===== src/rtl/instr_fetch_unit.sv =====
// Fetch stage: PC, RAM address, IR capture, branch loads and END halt.
// Optional FETCH_ALIGN_CHECK_EN flags misaligned PC loads and freezes fetch.
module instr_fetch_unit #(
  parameter int ADDR_W   = 8,
  parameter int DATA_W   = 20,
  parameter int PC_STEP  = 4,
  parameter int RESET_PC = 0
) (
  input  logic              clk,
  input  logic              rst_n,
  input  logic              fetch_req,
  input  logic              pc_load,
  input  logic [ADDR_W-1:0] pc_load_val,
  input  logic [DATA_W-1:0] mem_rdata,
  output logic [ADDR_W-1:0] mem_addr,
  output logic [DATA_W-1:0] ir,
  output logic              ir_valid,
  output logic [ADDR_W-1:0] pc,
  output logic [ADDR_W-1:0] pc_link,
  output logic              busy,
  output logic              halted,
  output logic              misalign_err
);

  typedef enum logic [1:0] {
    IDLE  = 2'd0,
    ADDR  = 2'd1,
    LATCH = 2'd2
  } state_t;

  localparam logic [ADDR_W-1:0] STEP = ADDR_W'(PC_STEP);
  localparam logic [ADDR_W-1:0] RPC  = ADDR_W'(RESET_PC);

  state_t            state, state_nx;
  logic              pend_v;
  logic [ADDR_W-1:0] pend_val;
  logic [ADDR_W-1:0] pc_inc;
  logic              ld_ok;
  logic              is_end;

  assign pc_inc   = pc + STEP;
  assign mem_addr = pc;
  assign is_end   = (mem_rdata[DATA_W-1 -: 4] == 4'b1100);

`ifdef FETCH_ALIGN_CHECK_EN
  logic ld_bad;
  assign ld_ok  = pc_load && (pc_load_val[1:0] == 2'b00);
  assign ld_bad = pc_load && (pc_load_val[1:0] != 2'b00);

  always_ff @(posedge clk or negedge rst_n) begin
    if (!rst_n)      misalign_err <= 1'b0;
    else if (ld_bad) misalign_err <= 1'b1;
  end
`else
  assign ld_ok        = pc_load;
  assign misalign_err = 1'b0;
`endif

  always_ff @(posedge clk or negedge rst_n) begin
    if (!rst_n) state <= IDLE;
    else        state <= state_nx;
  end

  always_comb begin
    state_nx = state;
    unique case (state)
      IDLE: begin
        if (!pc_load && fetch_req && !halted && !misalign_err)
          state_nx = ADDR;
      end
      ADDR:    state_nx = LATCH;
      LATCH:   state_nx = IDLE;
      default: state_nx = IDLE;
    endcase
  end

  always_comb begin
    busy = (state != IDLE);
  end

  // A load arriving in the LATCH cycle itself beats an older pending one
  always_ff @(posedge clk or negedge rst_n) begin
    if (!rst_n) begin
      pc       <= RPC;
      ir       <= '0;
      pc_link  <= '0;
      ir_valid <= 1'b0;
      halted   <= 1'b0;
      pend_v   <= 1'b0;
      pend_val <= '0;
    end else begin
      ir_valid <= 1'b0;
      unique case (state)
        IDLE: begin
          if (ld_ok) pc <= pc_load_val;
        end
        ADDR: begin
          if (ld_ok) begin
            pend_v   <= 1'b1;
            pend_val <= pc_load_val;
          end
        end
        LATCH: begin
          ir       <= mem_rdata;
          pc_link  <= pc_inc;
          ir_valid <= 1'b1;
          pend_v   <= 1'b0;
          if (is_end) halted <= 1'b1;
          unique case (1'b1)
            ld_ok:   pc <= pc_load_val;
            pend_v:  pc <= pend_val;
            default: pc <= pc_inc;
          endcase
        end
        default: ;
      endcase
    end
  end

endmodule


===== config.mk =====
export PLATFORM = asap7
export DESIGN_NAME = instr_fetch_unit
export DESIGN_NICKNAME = d
export VERILOG_FILES = /design/src/rtl/instr_fetch_unit.sv
export SDC_FILE = /design/constraint.sdc
export NUM_CORES = 1
export LEC_CHECK = 0
export ABC_AREA = 1
export BUFFER_PORTS_ARGS = -buffer_cell BUFx4_ASAP7_75t_R
export CORE_MARGIN = 1.2
export CORE_UTILIZATION = 48
export CORNER = TC
export CTS_CLUSTER_SIZE = 14
export DETAILED_ROUTE_END_ITERATION = 6
export PLACE_DENSITY = 0.85
export SLEW_MARGIN = 20
export SYNTH_ARGS = -nofsm -noshare
export SYNTH_HDL_FRONTEND = slang
export SYNTH_SLANG_ARGS = --single-unit

===== constraint.sdc =====
# times in ps, capacitances in fF
create_clock -name clk -period 220 [get_ports clk]
set_input_delay 22 -clock clk [delete_from_list [all_inputs] [get_ports clk]]
set_output_delay 22 -clock clk [all_outputs]
set_load 1 [all_outputs]

---- Word-level counts from Yosys, hierarchy flattened ----
Cells that the tools add are included.
word-level totals
  bits in registers ....................... 49
  word-level logic and storage cells ...... 35
  input bits .............................. 32
  output and inout bits ................... 48
operators by class
  mux-type cells .......................... 8
  add/sub/neg operators ................... 1
  reductions and logical operators ........ 12
  equal/unequal tests ..................... 6
operators with widths
  kind                                           count
  case mux 8 bit (2 select lines)                2
  adder 8 x 3 -> 8 bit, second input constant    1
  2-to-1 mux 8 bit                               1
  AND reduction 2 bit                            4
  inequality test 2 bit, second input constant   3
  nonzero test 2 bit                             3
  == test 4 bit, second input constant           1
  case mux 2 bit (2 select lines)                1
  == test 2 x 1 -> 1 bit, second input constant  1
  == test 2 bit, second input constant           1
  logical AND 1 bit                              2
  logical NOT 1 bit                              2
  logical NOT 2 bit                              1
  2-to-1 mux 1 bit                               2
  2-to-1 mux 2 bit                               1
  case mux 1 bit (2 select lines)                1

---- Depth between registers and ports, before layout ----
Gate-level depths: netlist of the first run.
  word-level depth ........................ 5
  mapped depth ............................ 8
  gate-level depth less buffers ........... 6

---- Least setup slack after synthesis of the first run ----
No wires, ideal clock.
  path kind ............................... flip-flop to flip-flop
  from .................................... register state[1]
  to ...................................... register pc[6] (netlist: mem_addr[6])
  cell stages (with the launch flop) ...... 6
  required time ........................... 192.7 ps
  period minus slack after synthesis ...... 222.6 ps
  library setup time ...................... 27.3 ps
  buffers on the path ..................... 0
  arrival ................................. 195.3 ps
  path slack .............................. -2.6 ps
  path through ............................ DFFASRHQNx1 -> INVx2 -> NAND2x2 -> NOR3x1 -> OAI21x1 -> NAND3x1
between the ends
  cells in the longest elaborated chain, start to end .. 3
  elaborated cells on any way between the ends .. 6
  those cells by class .................... 2 x eq/ne; 1 x mux; 3 x reduce/logical
RTL lines
  element                                                                              RTL line  source
  start, declared                                                                      34        state_t state, state_nx;
  start signal, assigned                                                               61        else state <= state_nx;
  == test 2 bit / logical NOT 2 bit (equally long branches)                            93        unique case (state)
  nonzero test 2 bit (no source line) / inequality test 2 bit (equally long branches)  -
  AND reduction 2 bit (no source line)                                                 -
  end signal, assigned                                                                 95        if (ld_ok) pc <= pc_load_val;
  end signal, assigned                                                                 110       ld_ok: pc <= pc_load_val;
  end signal, assigned                                                                 111       pend_v: pc <= pend_val;
  end, declared                                                                        18        output logic [ADDR_W-1:0] pc,
Parallel ways exist; a longest one is shown, timed or not.
A chain may end at the register's enable or synchronous reset.

---- Worst setup path in the final report of the first run ----
  from .................................... register state[0]
  to ...................................... register ir[11]
between the ends
  cells in the longest elaborated chain, start to end .. 1
RTL lines
  element               RTL line  source
  == test 2 bit         93
  end signal, assigned  104       ir <= mem_rdata;
  end, declared         16        output logic [DATA_W-1:0] ir,
No other way between the ends.

==> flow_summary.yaml, run 1 <==
timing:
  rsz0062_at_grt: "true"
  skew_ps: 6.08
  slew_violations: 0
  fmax_mhz: 4440
  fin_ws_ps: -5.39
  fin_crit_sh: 1.02
  hold_slack_ps: 2.71
  max_slew_margin: 0.443
  hold_viol: 0
  setup_viol: 14
  period_minus_slack_ps: 225
  worstMarginPinSlew_ps: 178
cells_and_area:
  nNetsFinal: 487
  register_area_um2: 18.6
  final_common_cell: "BUFx4"
  mostFrequentLayoutCells: "BUFx4, BUFx2, DFFASRHQNx1, TIEHIx1, INVx1"
  diodes: 0
  multiInputGateArea_um2: 15.0
  finalNonFillerCells: 520
  drive_above_1_share: 0.421
  areaGrowthSynthToFinish_pct: 47.6
  fillers: 363
yosys:
  synth_warnings: 1
  syn_avg_cell_area_um2: 0.141
  yosysSeqAreaShare: 0.491
  synthesis.area_um2: 37.8
  yosys.cell_types.count: 30
  synth-seq-cells: 49
  syn_inst: 269
setup_path:
  rr_startpoint: "state[0]$_DFFE_PN0P_"
  regToRegSetupSlack_ps: -5
  setup.worst_path.class: "flop to flop"
  critPathMaxFanout: 8
  reg2reg_to: "ir[11]$_DFFE_PN0P_"
  critical_path.startpoint: "state[0]$_DFFE_PN0P_"
  end_kind: "flop"
  worstSetupEndpoint: "ir[11]$_DFFE_PN0P_"
  crit_path_start_kind: "flop"
  required_ps: 262
  arrival_ps: 267
  ff2ff_path_depth: 7
power:
  switching_power_mw: 0.405
  power.density_nw_per_um2: 21300
  p_total_mw: 1.19
  leakage_nw: 41.5
  p_int_mw: 0.782
  vdd_drop_max_mv: 6.09
  p_seq_frac: 0.392
  switching_share: 0.341
  power_frac_comb: 0.486
  p_clk_frac: 0.122
global_routing:
  grt_pass1_vias: 2667
  grtUsageTotal: 0.0758
  grt_max_degree: 41
  globalRoute.totalOverflow: 0
  grt_pass1_wl_um: 1250
floorplanning:
  core-area_um2: 76.0
  die_area_um2: 127
  pin_count: 80
  placementRows: 32
  start_util: 0.497
  die_w_um: 11.3
  fp.dieH_um: 11.3
place:
  io_buffers: 78
  post-place-ws_ps: -2.47
  dpl.cell_count: 453
  place_congestion: 0.533
  place_hpwl_um: 571
clocking:
  clk_path_buf_depth: 2
  cts_tree: "built"
  clkLatencyLatePin_ps: 56
  clkTransAtPathRegs_ps: 44
  clock_sinks: 49
  cts_buffers: 5
  ctsRootBufferMaster: "BUFx2"
  cts_max_level: 2
detailed_routing:
  drc_errors: 0
  drtPass1Iterations: 2
  postRouteAntennaNets: 0
  drt-total-wl_um: 817
  first_iter_violations: 50
  wl_per_cell_um: 1.57
  vias: 2863
  viasPerCell: 5.51
status:
  violations: "setup timing"
  status: "finished with violations"
hold_path:
  hold_path.class: "primary input to flop"
job:
  maxCapViolCount: 0
-- cell type report --
type                    instances  area share
flip-flops and latches         49       0.333
tie cells                      50      0.0392
multi-input cells             142       0.268
clock inverters                 1     0.00183
inverters                      53      0.0447
well taps                      64      0.0335
repair buffers                154       0.266
clock buffers                   7      0.0133
-- worst max-delay path, stage by stage (launching register included) --
cell and delay (ps):
DFFASRHQNx1 74, BUFx3 29, INVx5 9, NOR2x2 18, BUFx6f 28, BUFx12f 22, NOR2x2 9, AO21x1 17
-- state kept, by name, summed over array words and instances (netlist names) --
| signal | count |
|---|---|
| halted | 1 |
| mem_addr | 8 |
| ir | 20 |
| pc_link | 8 |
| ir_valid | 1 |
| pend_v | 1 |
| state | 2 |
| pend_val | 8 |
-- Yosys cell counts, drive strengths merged --
| cell | count | area [µm²] |
|---|---|---|
| AOI211 | 1 | 0.175 |
| XNOR2 | 1 | 0.160 |
| TIELO | 1 | 0.0437 |
| AND5 | 1 | 0.117 |
| DFFASRHQN | 49 | 18.6 |
| NOR3 | 3 | 0.481 |
| TIEHI | 1 | 0.0437 |
| XOR2 | 2 | 0.321 |
| AND2 | 2 | 0.175 |
| AND4 | 1 | 0.102 |
| AO21 | 38 | 3.35 |
| INV | 53 | 2.39 |
| AOI21 | 7 | 0.816 |
| NAND2 | 14 | 1.34 |
| NOR2 | 51 | 4.52 |
| AND3 | 4 | 0.350 |
| AOI22 | 2 | 0.292 |
| NAND3 | 6 | 0.962 |
| OA21 | 2 | 0.204 |
| BUF | 23 | 2.57 |
| OAI21 | 7 | 0.816 |
-- metal layers --
metal | wire length [µm] | GRT usage | vias up | part of all wire
M7 | 0 | 0 | - | 0
M6 | 0 | 0 | 0 | 0
M5 | 31 | 0.0213 | 0 | 0.038
M4 | 84 | 0.0241 | 39 | 0.10
M3 | 418 | 0.161 | 183 | 0.51
M2 | 282 | 0.162 | 1514 | 0.35
M1 | - | - | 1127 | -
-- how the worst min path moves through the flow --
stage / from / to / slack (ps) / cells past startpoint
after floorplan: rst_n / halted$_DFFE_PN0P_ / 0.8 / 0
after global placement: rst_n / ir_valid$_DFF_PN0_ / 49 / 1
after detailed placement: rst_n / ir[11]$_DFFE_PN0P_ / 49 / 1
after CTS: mem_rdata[9] / ir[9]$_DFFE_PN0P_ / 0.4 / 3
after global routing: mem_rdata[3] / ir[3]$_DFFE_PN0P_ / 0.07 / 3
final: mem_rdata[17] / ir[17]$_DFFE_PN0P_ / 3 / 4
-- logic make-up (layout without fill, tap and decap cells) --
kind of cell / Yosys count / after routing / share of synthesized area
buffers and inverters: 76 / 215 / 0.131
xor gates and xnor gates: 3 / 3 / 0.0127
and+or+nand+nor: 82 / 82 / 0.213
DFF: 49 / 49 / 0.491
AOI/OAI and AO/OA: 57 / 57 / 0.150
other: 2 / 50 / 0.00231
-- timing repair --
action | 4_1_cts | 5_1_grt
endpoints found under the setup margin | 32 | 40
gates resized for setup | 12 | 19
hold endpoints to repair | 79 | 13
hold buffers | 33 | 13
cloned | 1 | 0
pin swaps | 0 | 6
setup buffers | 4 | 8
-- power by group through the flow --
stage | clock network, mW | registers, mW | logic [mW]
4_1_cts | 0.146 | 0.461 | 0.553
5_1_grt | 0.155 | 0.472 | 0.606
6_report | 0.145 | 0.465 | 0.577
3_3_place_gp | 0 | 0.466 | 0.518
2_1_floorplan | 0 | 0.459 | 0.321
3_5_place_dp | 0 | 0.467 | 0.524
-- through the flow --
step | utilization | area [µm²] | TNS [ps]
floorplan | - | 40.0 | 0
global placement | 0.646 | 49.1 | 0
detailed placement | 0.646 | 49.1 | -13.2
CTS | 0.703 | 53.4 | -5.98
global route | 0.734 | 55.8 | -225
finish | 0.734 | 55.8 | -36.7
Power figures use the tool's default switching activity.
==> inputs of run 2 (changes only) <==
--- a/config.mk
+++ b/config.mk
@@ -8,5 +8,6 @@
 export ABC_AREA = 1
+export ABC_CLOCK_PERIOD_IN_PS = 240
 export BUFFER_PORTS_ARGS = -buffer_cell BUFx4_ASAP7_75t_R
 export CORE_MARGIN = 1.2
-export CORE_UTILIZATION = 48
+export CORE_UTILIZATION = 54
 export CORNER = TC
@@ -14,3 +15,3 @@
 export DETAILED_ROUTE_END_ITERATION = 6
-export PLACE_DENSITY = 0.85
+export PLACE_DENSITY = 0.9
 export SLEW_MARGIN = 20
==> constraint.sdc (replaced) <==
# times in ps, capacitances in fF
create_clock -name clk -period 240 [get_ports clk]
set_input_delay 24 -clock clk [delete_from_list [all_inputs] [get_ports clk]]
set_output_delay 24 -clock clk [all_outputs]
set_load 5 [all_outputs]
==> flow_summary.yaml, run 2 (same netlist as run 1, synthesis figures left out) <==
power:
  leakage_nw: 35.4
  vdd_drop_max_mv: 5.15
  power_frac_comb: 0.541
  switching_share: 0.422
  p_int_mw: 0.663
  power.density_nw_per_um2: 22200
  switching_power_mw: 0.485
  p_seq_frac: 0.365
  p_total_mw: 1.15
  p_clk_frac: 0.093
setup_path:
  setup.worst_path.class: "flop to flop"
  cpPeakStageDelay_ps: 84
  critPathMaxFanout: 5
  end_kind: "flop"
  arrival_ps: 281
  required_ps: 285
  crit_path_start_kind: "flop"
  path_cells: "BUFx3 > AND2x2 > AO21x2 > NOR2x1 > NOR2x1 > NAND2x1"
  cpMostUsedCell: "NOR2x1"
  crit_slowest_cell: "DFFASRHQNx1"
floorplanning:
  pin_count: 80
  placementRows: 30
  start_util: 0.561
  die_area_um2: 116
  die_w_um: 10.8
  fp.dieH_um: 10.8
  core-area_um2: 67.4
global_routing:
  grt_pass1_wl_um: 1200
  globalRoute.totalOverflow: 0
  grt_max_degree: 37
  grt_pass1_vias: 2594
  grtUsageTotal: 0.0802
cells_and_area:
  areaGrowthSynthToFinish_pct: 36.9
  mostFrequentLayoutCells: "BUFx4, INVx1, NOR2x1, DFFASRHQNx1, TIEHIx1"
  nNetsFinal: 461
  final_common_cell: "BUFx4"
  drive_above_1_share: 0.351
  diodes: 0
  fillers: 345
  regMostFlops: "ir"
  largest_register_ffs: 20
  finalNonFillerCells: 490
timing:
  fmax_mhz: 4240
  rsz0062_at_grt: "true"
  worstMarginPinSlew_ps: 103
  period_minus_slack_ps: 236
  setup_viol: 0
  slew_violations: 0
  fin_ws_ps: 4.23
  fin_setup_tns_ps: 0
  skew_ps: 6.14
  hold_viol: 0
  max_slew_margin: 0.677
  fin_crit_sh: 0.982
place:
  post-place-ws_ps: -0.615
  place_hpwl_um: 578
  place_congestion: 0.521
  io_buffers: 78
  dpl.cell_count: 441
detailed_routing:
  viasPerCell: 5.57
  drtPass1Iterations: 2
  drc_errors: 0
  postRouteAntennaNets: 0
  wl_per_cell_um: 1.55
  drt-total-wl_um: 760
  vias: 2729
  first_iter_violations: 85
clocking:
  clk_path_buf_depth: 2
  clkTransAtPathRegs_ps: 45
  clock_sinks: 49
  cts_tree: "built"
  ctsRootBufferMaster: "BUFx2"
  cts_buffers: 5
  cts_max_level: 2
  clkLatencyLatePin_ps: 57
job:
  maxCapViolCount: 0
status:
  status: "complete, no violations"
hold_path:
  hold_path.class: "primary input to flop"
==> run 2: final timing paths <==
check | startpoint | end | depth (start not counted) | slack [ps]
max in group asynchronous | rst_n | pc_link[2]$_DFFE_PN0P_ | 4 | 159
setup / recovery | state[0]$_DFFE_PN0P_ | mem_addr[1]$_DFFE_PN0P_ | 6 | 4
min in group asynchronous | rst_n | ir[8]$_DFFE_PN0P_ | 3 | 3
hold reg to reg | ir[16]$_DFFE_PN0P_ | ir[16]$_DFFE_PN0P_ | 2 | 68
hold / removal | mem_rdata[10] | ir[10]$_DFFE_PN0P_ | 3 | 2
setup reg to reg | state[0]$_DFFE_PN0P_ | mem_addr[1]$_DFFE_PN0P_ | 6 | 4
==> run 2: metrics by stage <==
stage,hold WS [ps],utilization,instance area [µm²]
3_5_place_dp,50.7,0.711,47.9
5_1_grt,0.0117,0.768,51.7
2_1_floorplan,2.84,-,39.9
6_report,2.42,0.768,51.7
3_3_place_gp,50.9,0.711,47.9
4_1_cts,1.85,0.756,50.9
==> run 2: final cells by class <==
cell class / instances / area [µm²] / area share
clock buffer: 6 / 0.437 / 0.00845
clock inverter: 2 / 0.175 / 0.00338
inverter: 53 / 2.39 / 0.0462
multi-input combinational: 142 / 14.2 / 0.275
sequential: 49 / 18.6 / 0.359
tap: 60 / 1.75 / 0.0338
tie: 50 / 2.19 / 0.0423
timing repair buffer: 128 / 12.0 / 0.232
==> run 2: repair_timing <==
action | CTS | global route
gates resized for setup | 2 | 5
hold buffers | 30 | 7
pin swaps | 0 | 1
setup endpoints to repair | 4 | 5
endpoints found under the hold margin | 79 | 7
setup buffers | 2 | 2
==> run 2: metal layers <==
layer  wire length, µm  global-route usage  part of all wire
M2                 251               0.167              0.33
M3                 381               0.167              0.50
M6                   0                   0                 0
M4                  90              0.0292              0.12
M5                  36              0.0274             0.047
M7                   0                   0                 0
==> run 2: power by group through the flow <==
stage | registers, mW | logic [mW] | clock network [mW]
detailed placement | 0.428 | 0.607 | 0
global placement | 0.426 | 0.599 | 0
finish | 0.419 | 0.621 | 0.107
global route | 0.425 | 0.646 | 0.115
CTS | 0.419 | 0.619 | 0.108
floorplan | 0.421 | 0.429 | 0
==> run 2: critical path, delay by kind of cell (launching register included) <==
family	cells	cell delay, ps
simple gates	4	69
compound gates	1	34
buf+inv	1	36
flops	1	84
==> inputs of run 3 (changes only) <==
Settings changed: REMOVE_ABC_BUFFERS set to 1.
==> flow_summary.yaml, run 3 (same netlist as run 1, synthesis figures left out) <==
detailed_routing:
  viasPerCell: 5.55
  drt-total-wl_um: 749
  vias: 2720
  drc_errors: 0
  postRouteAntennaNets: 0
  m3WireLength_um: 381
  wl_per_cell_um: 1.53
  drt-m2-wl_um: 252
  top_layer: "M5"
  first_iter_violations: 34
  m4_wirelength_um: 71
  drtPass1Iterations: 4
place:
  place_hpwl_um: 581
  place_congestion: 0.532
  placed_area_um2: 48.2
  io_buffers: 78
timing:
  hold_viol: 0
  fin_crit_sh: 0.959
  fmax_mhz: 4350
  worstMarginPinSlew_ps: 104
  slew_violations: 0
  max_slew_margin: 0.673
  rsz0062_at_grt: "false"
  period_minus_slack_ps: 230
  setup_viol: 0
  skew_ps: 5.74
  hold_slack_ps: 3.34
floorplanning:
  die_w_um: 10.8
  fp.dieH_um: 10.8
  pin_count: 80
  die_area_um2: 116
  placementRows: 30
  core-area_um2: 67.4
  start_util: 0.561
setup_path:
  end_kind: "primary output"
  required_ps: 216
  regToRegSetupSlack_ps: 10
  cp_num_cells: 3
  crit_path_start_kind: "flop"
  arrival_ps: 206
  critPathMaxFanout: 3
  crit_family: "buffers and inverters"
  rr_startpoint: "state[0]$_DFFE_PN0P_"
  critical_path.startpoint: "mem_addr[2]$_DFFE_PN0P_"
  reg2reg_to: "pc_link[5]$_DFFE_PN0P_"
  path_cells: "BUFx3 > INVx1 > BUFx4"
  worstSetupEndpoint: "mem_addr[2]"
  ff2ff_path_depth: 7
  crit_slowest_cell: "DFFASRHQNx1"
  setup.worst_path.class: "flop to primary output"
  critPathBufInv: 3
  cpPeakStageDelay_ps: 70
clocking:
  cts_tree: "built"
  clk_path_buf_depth: 2
  cts_buffers: 5
  clkTransAtPathRegs_ps: 44
  clkLatencyLatePin_ps: 57
  cts_max_level: 2
  ctsRootBufferMaster: "BUFx2"
  clock_sinks: 49
global_routing:
  globalRoute.totalOverflow: 0
  grt_pass1_vias: 2579
  grt_max_degree: 27
  grtUsageTotal: 0.0790
  grt_pass1_wl_um: 1160
cells_and_area:
  register_area_um2: 18.6
  final_common_cell: "BUFx4"
  mostFrequentLayoutCells: "BUFx4, INVx1, NOR2x1, DFFASRHQNx1, TIEHIx1"
  regMostFlops: "ir"
  drive_above_1_share: 0.349
  nNetsFinal: 461
  fillers: 324
  multiInputGateArea_um2: 14.2
  areaGrowthSynthToFinish_pct: 37.4
  largest_register_ffs: 20
  finalInstanceArea_um2: 51.9
  diodes: 0
status:
  status: "complete, no violations"
power:
  leakage_nw: 36.1
  power.density_nw_per_um2: 22400
  vdd_drop_max_mv: 5.15
hold_path:
  min_from: "mem_rdata[5]"
  hold_path.class: "primary input to flop"
job:
  maxCapViolCount: 0
## run 3: worst min path at each step
stage,to,cells after the start
after global placement,ir[7]$_DFFE_PN0P_,1
after global routing,pend_val[6]$_DFFE_PN0P_,3
after floorplan,halted$_DFFE_PN0P_,0
final,ir[5]$_DFFE_PN0P_,3
after CTS,mem_addr[5]$_DFFE_PN0P_,3
after detailed placement,ir[5]$_DFFE_PN0P_,1
## run 3: area by class of cell
cell class / instances / share of cell area
Tap cell: 60 / 0.0337
Timing Repair Buffer: 128 / 0.234
Clock buffer: 6 / 0.0104
Tie cell: 50 / 0.0421
Multi-Input combinational cell: 142 / 0.273
Clock inverter: 2 / 0.00309
Sequential cell: 49 / 0.358
Inverter: 53 / 0.0460
## run 3: metal layers
metal	vias to the layer above	track usage
M4	48	0.0260
M7	-	0
M6	0	0
M1	1076	-
M5	0	0.0288
M3	153	0.171
M2	1443	0.158
## run 3: repair_timing
action | 4_1_cts | 5_1_grt
hold buffers | 30 | 6
setup buffers | 2 | 1
resized for setup | 0 | 1
endpoints found under the setup margin | 2 | 3
endpoints found under the hold margin | 79 | 13
## run 3: through the flow
stage | instances | util | setup slack [ps] | power, mW | setup TNS [ps]
4_1_cts | 483 | 0.762 | 6.28 | 1.16 | 0
2_1_floorplan | 294 | - | -78.1 | 0.821 | -1212
3_5_place_dp | 443 | 0.716 | 7.78 | 1.04 | 0
3_3_place_gp | 443 | 0.716 | 12.8 | 1.03 | 0
5_1_grt | 490 | 0.771 | 0.507 | 1.20 | 0
6_report | 490 | 0.771 | 9.94 | 1.16 | 0
## run 3: worst register-to-register path: stages (launching register included)
cell and delay, ps:
DFFASRHQNx1 70, BUFx3 27, INVx5 9, NOR2x2 20
BUFx12f 30, BUFx3 29, NOR2x1 12, AO21x1 17
## run 3: report_power, final
| part | internal (mW) | switching (mW) |
|---|---|---|
| Combinational | 0.281 | 0.344 |
| Clock | 0.0392 | 0.0782 |
| Sequential | 0.355 | 0.0639 |
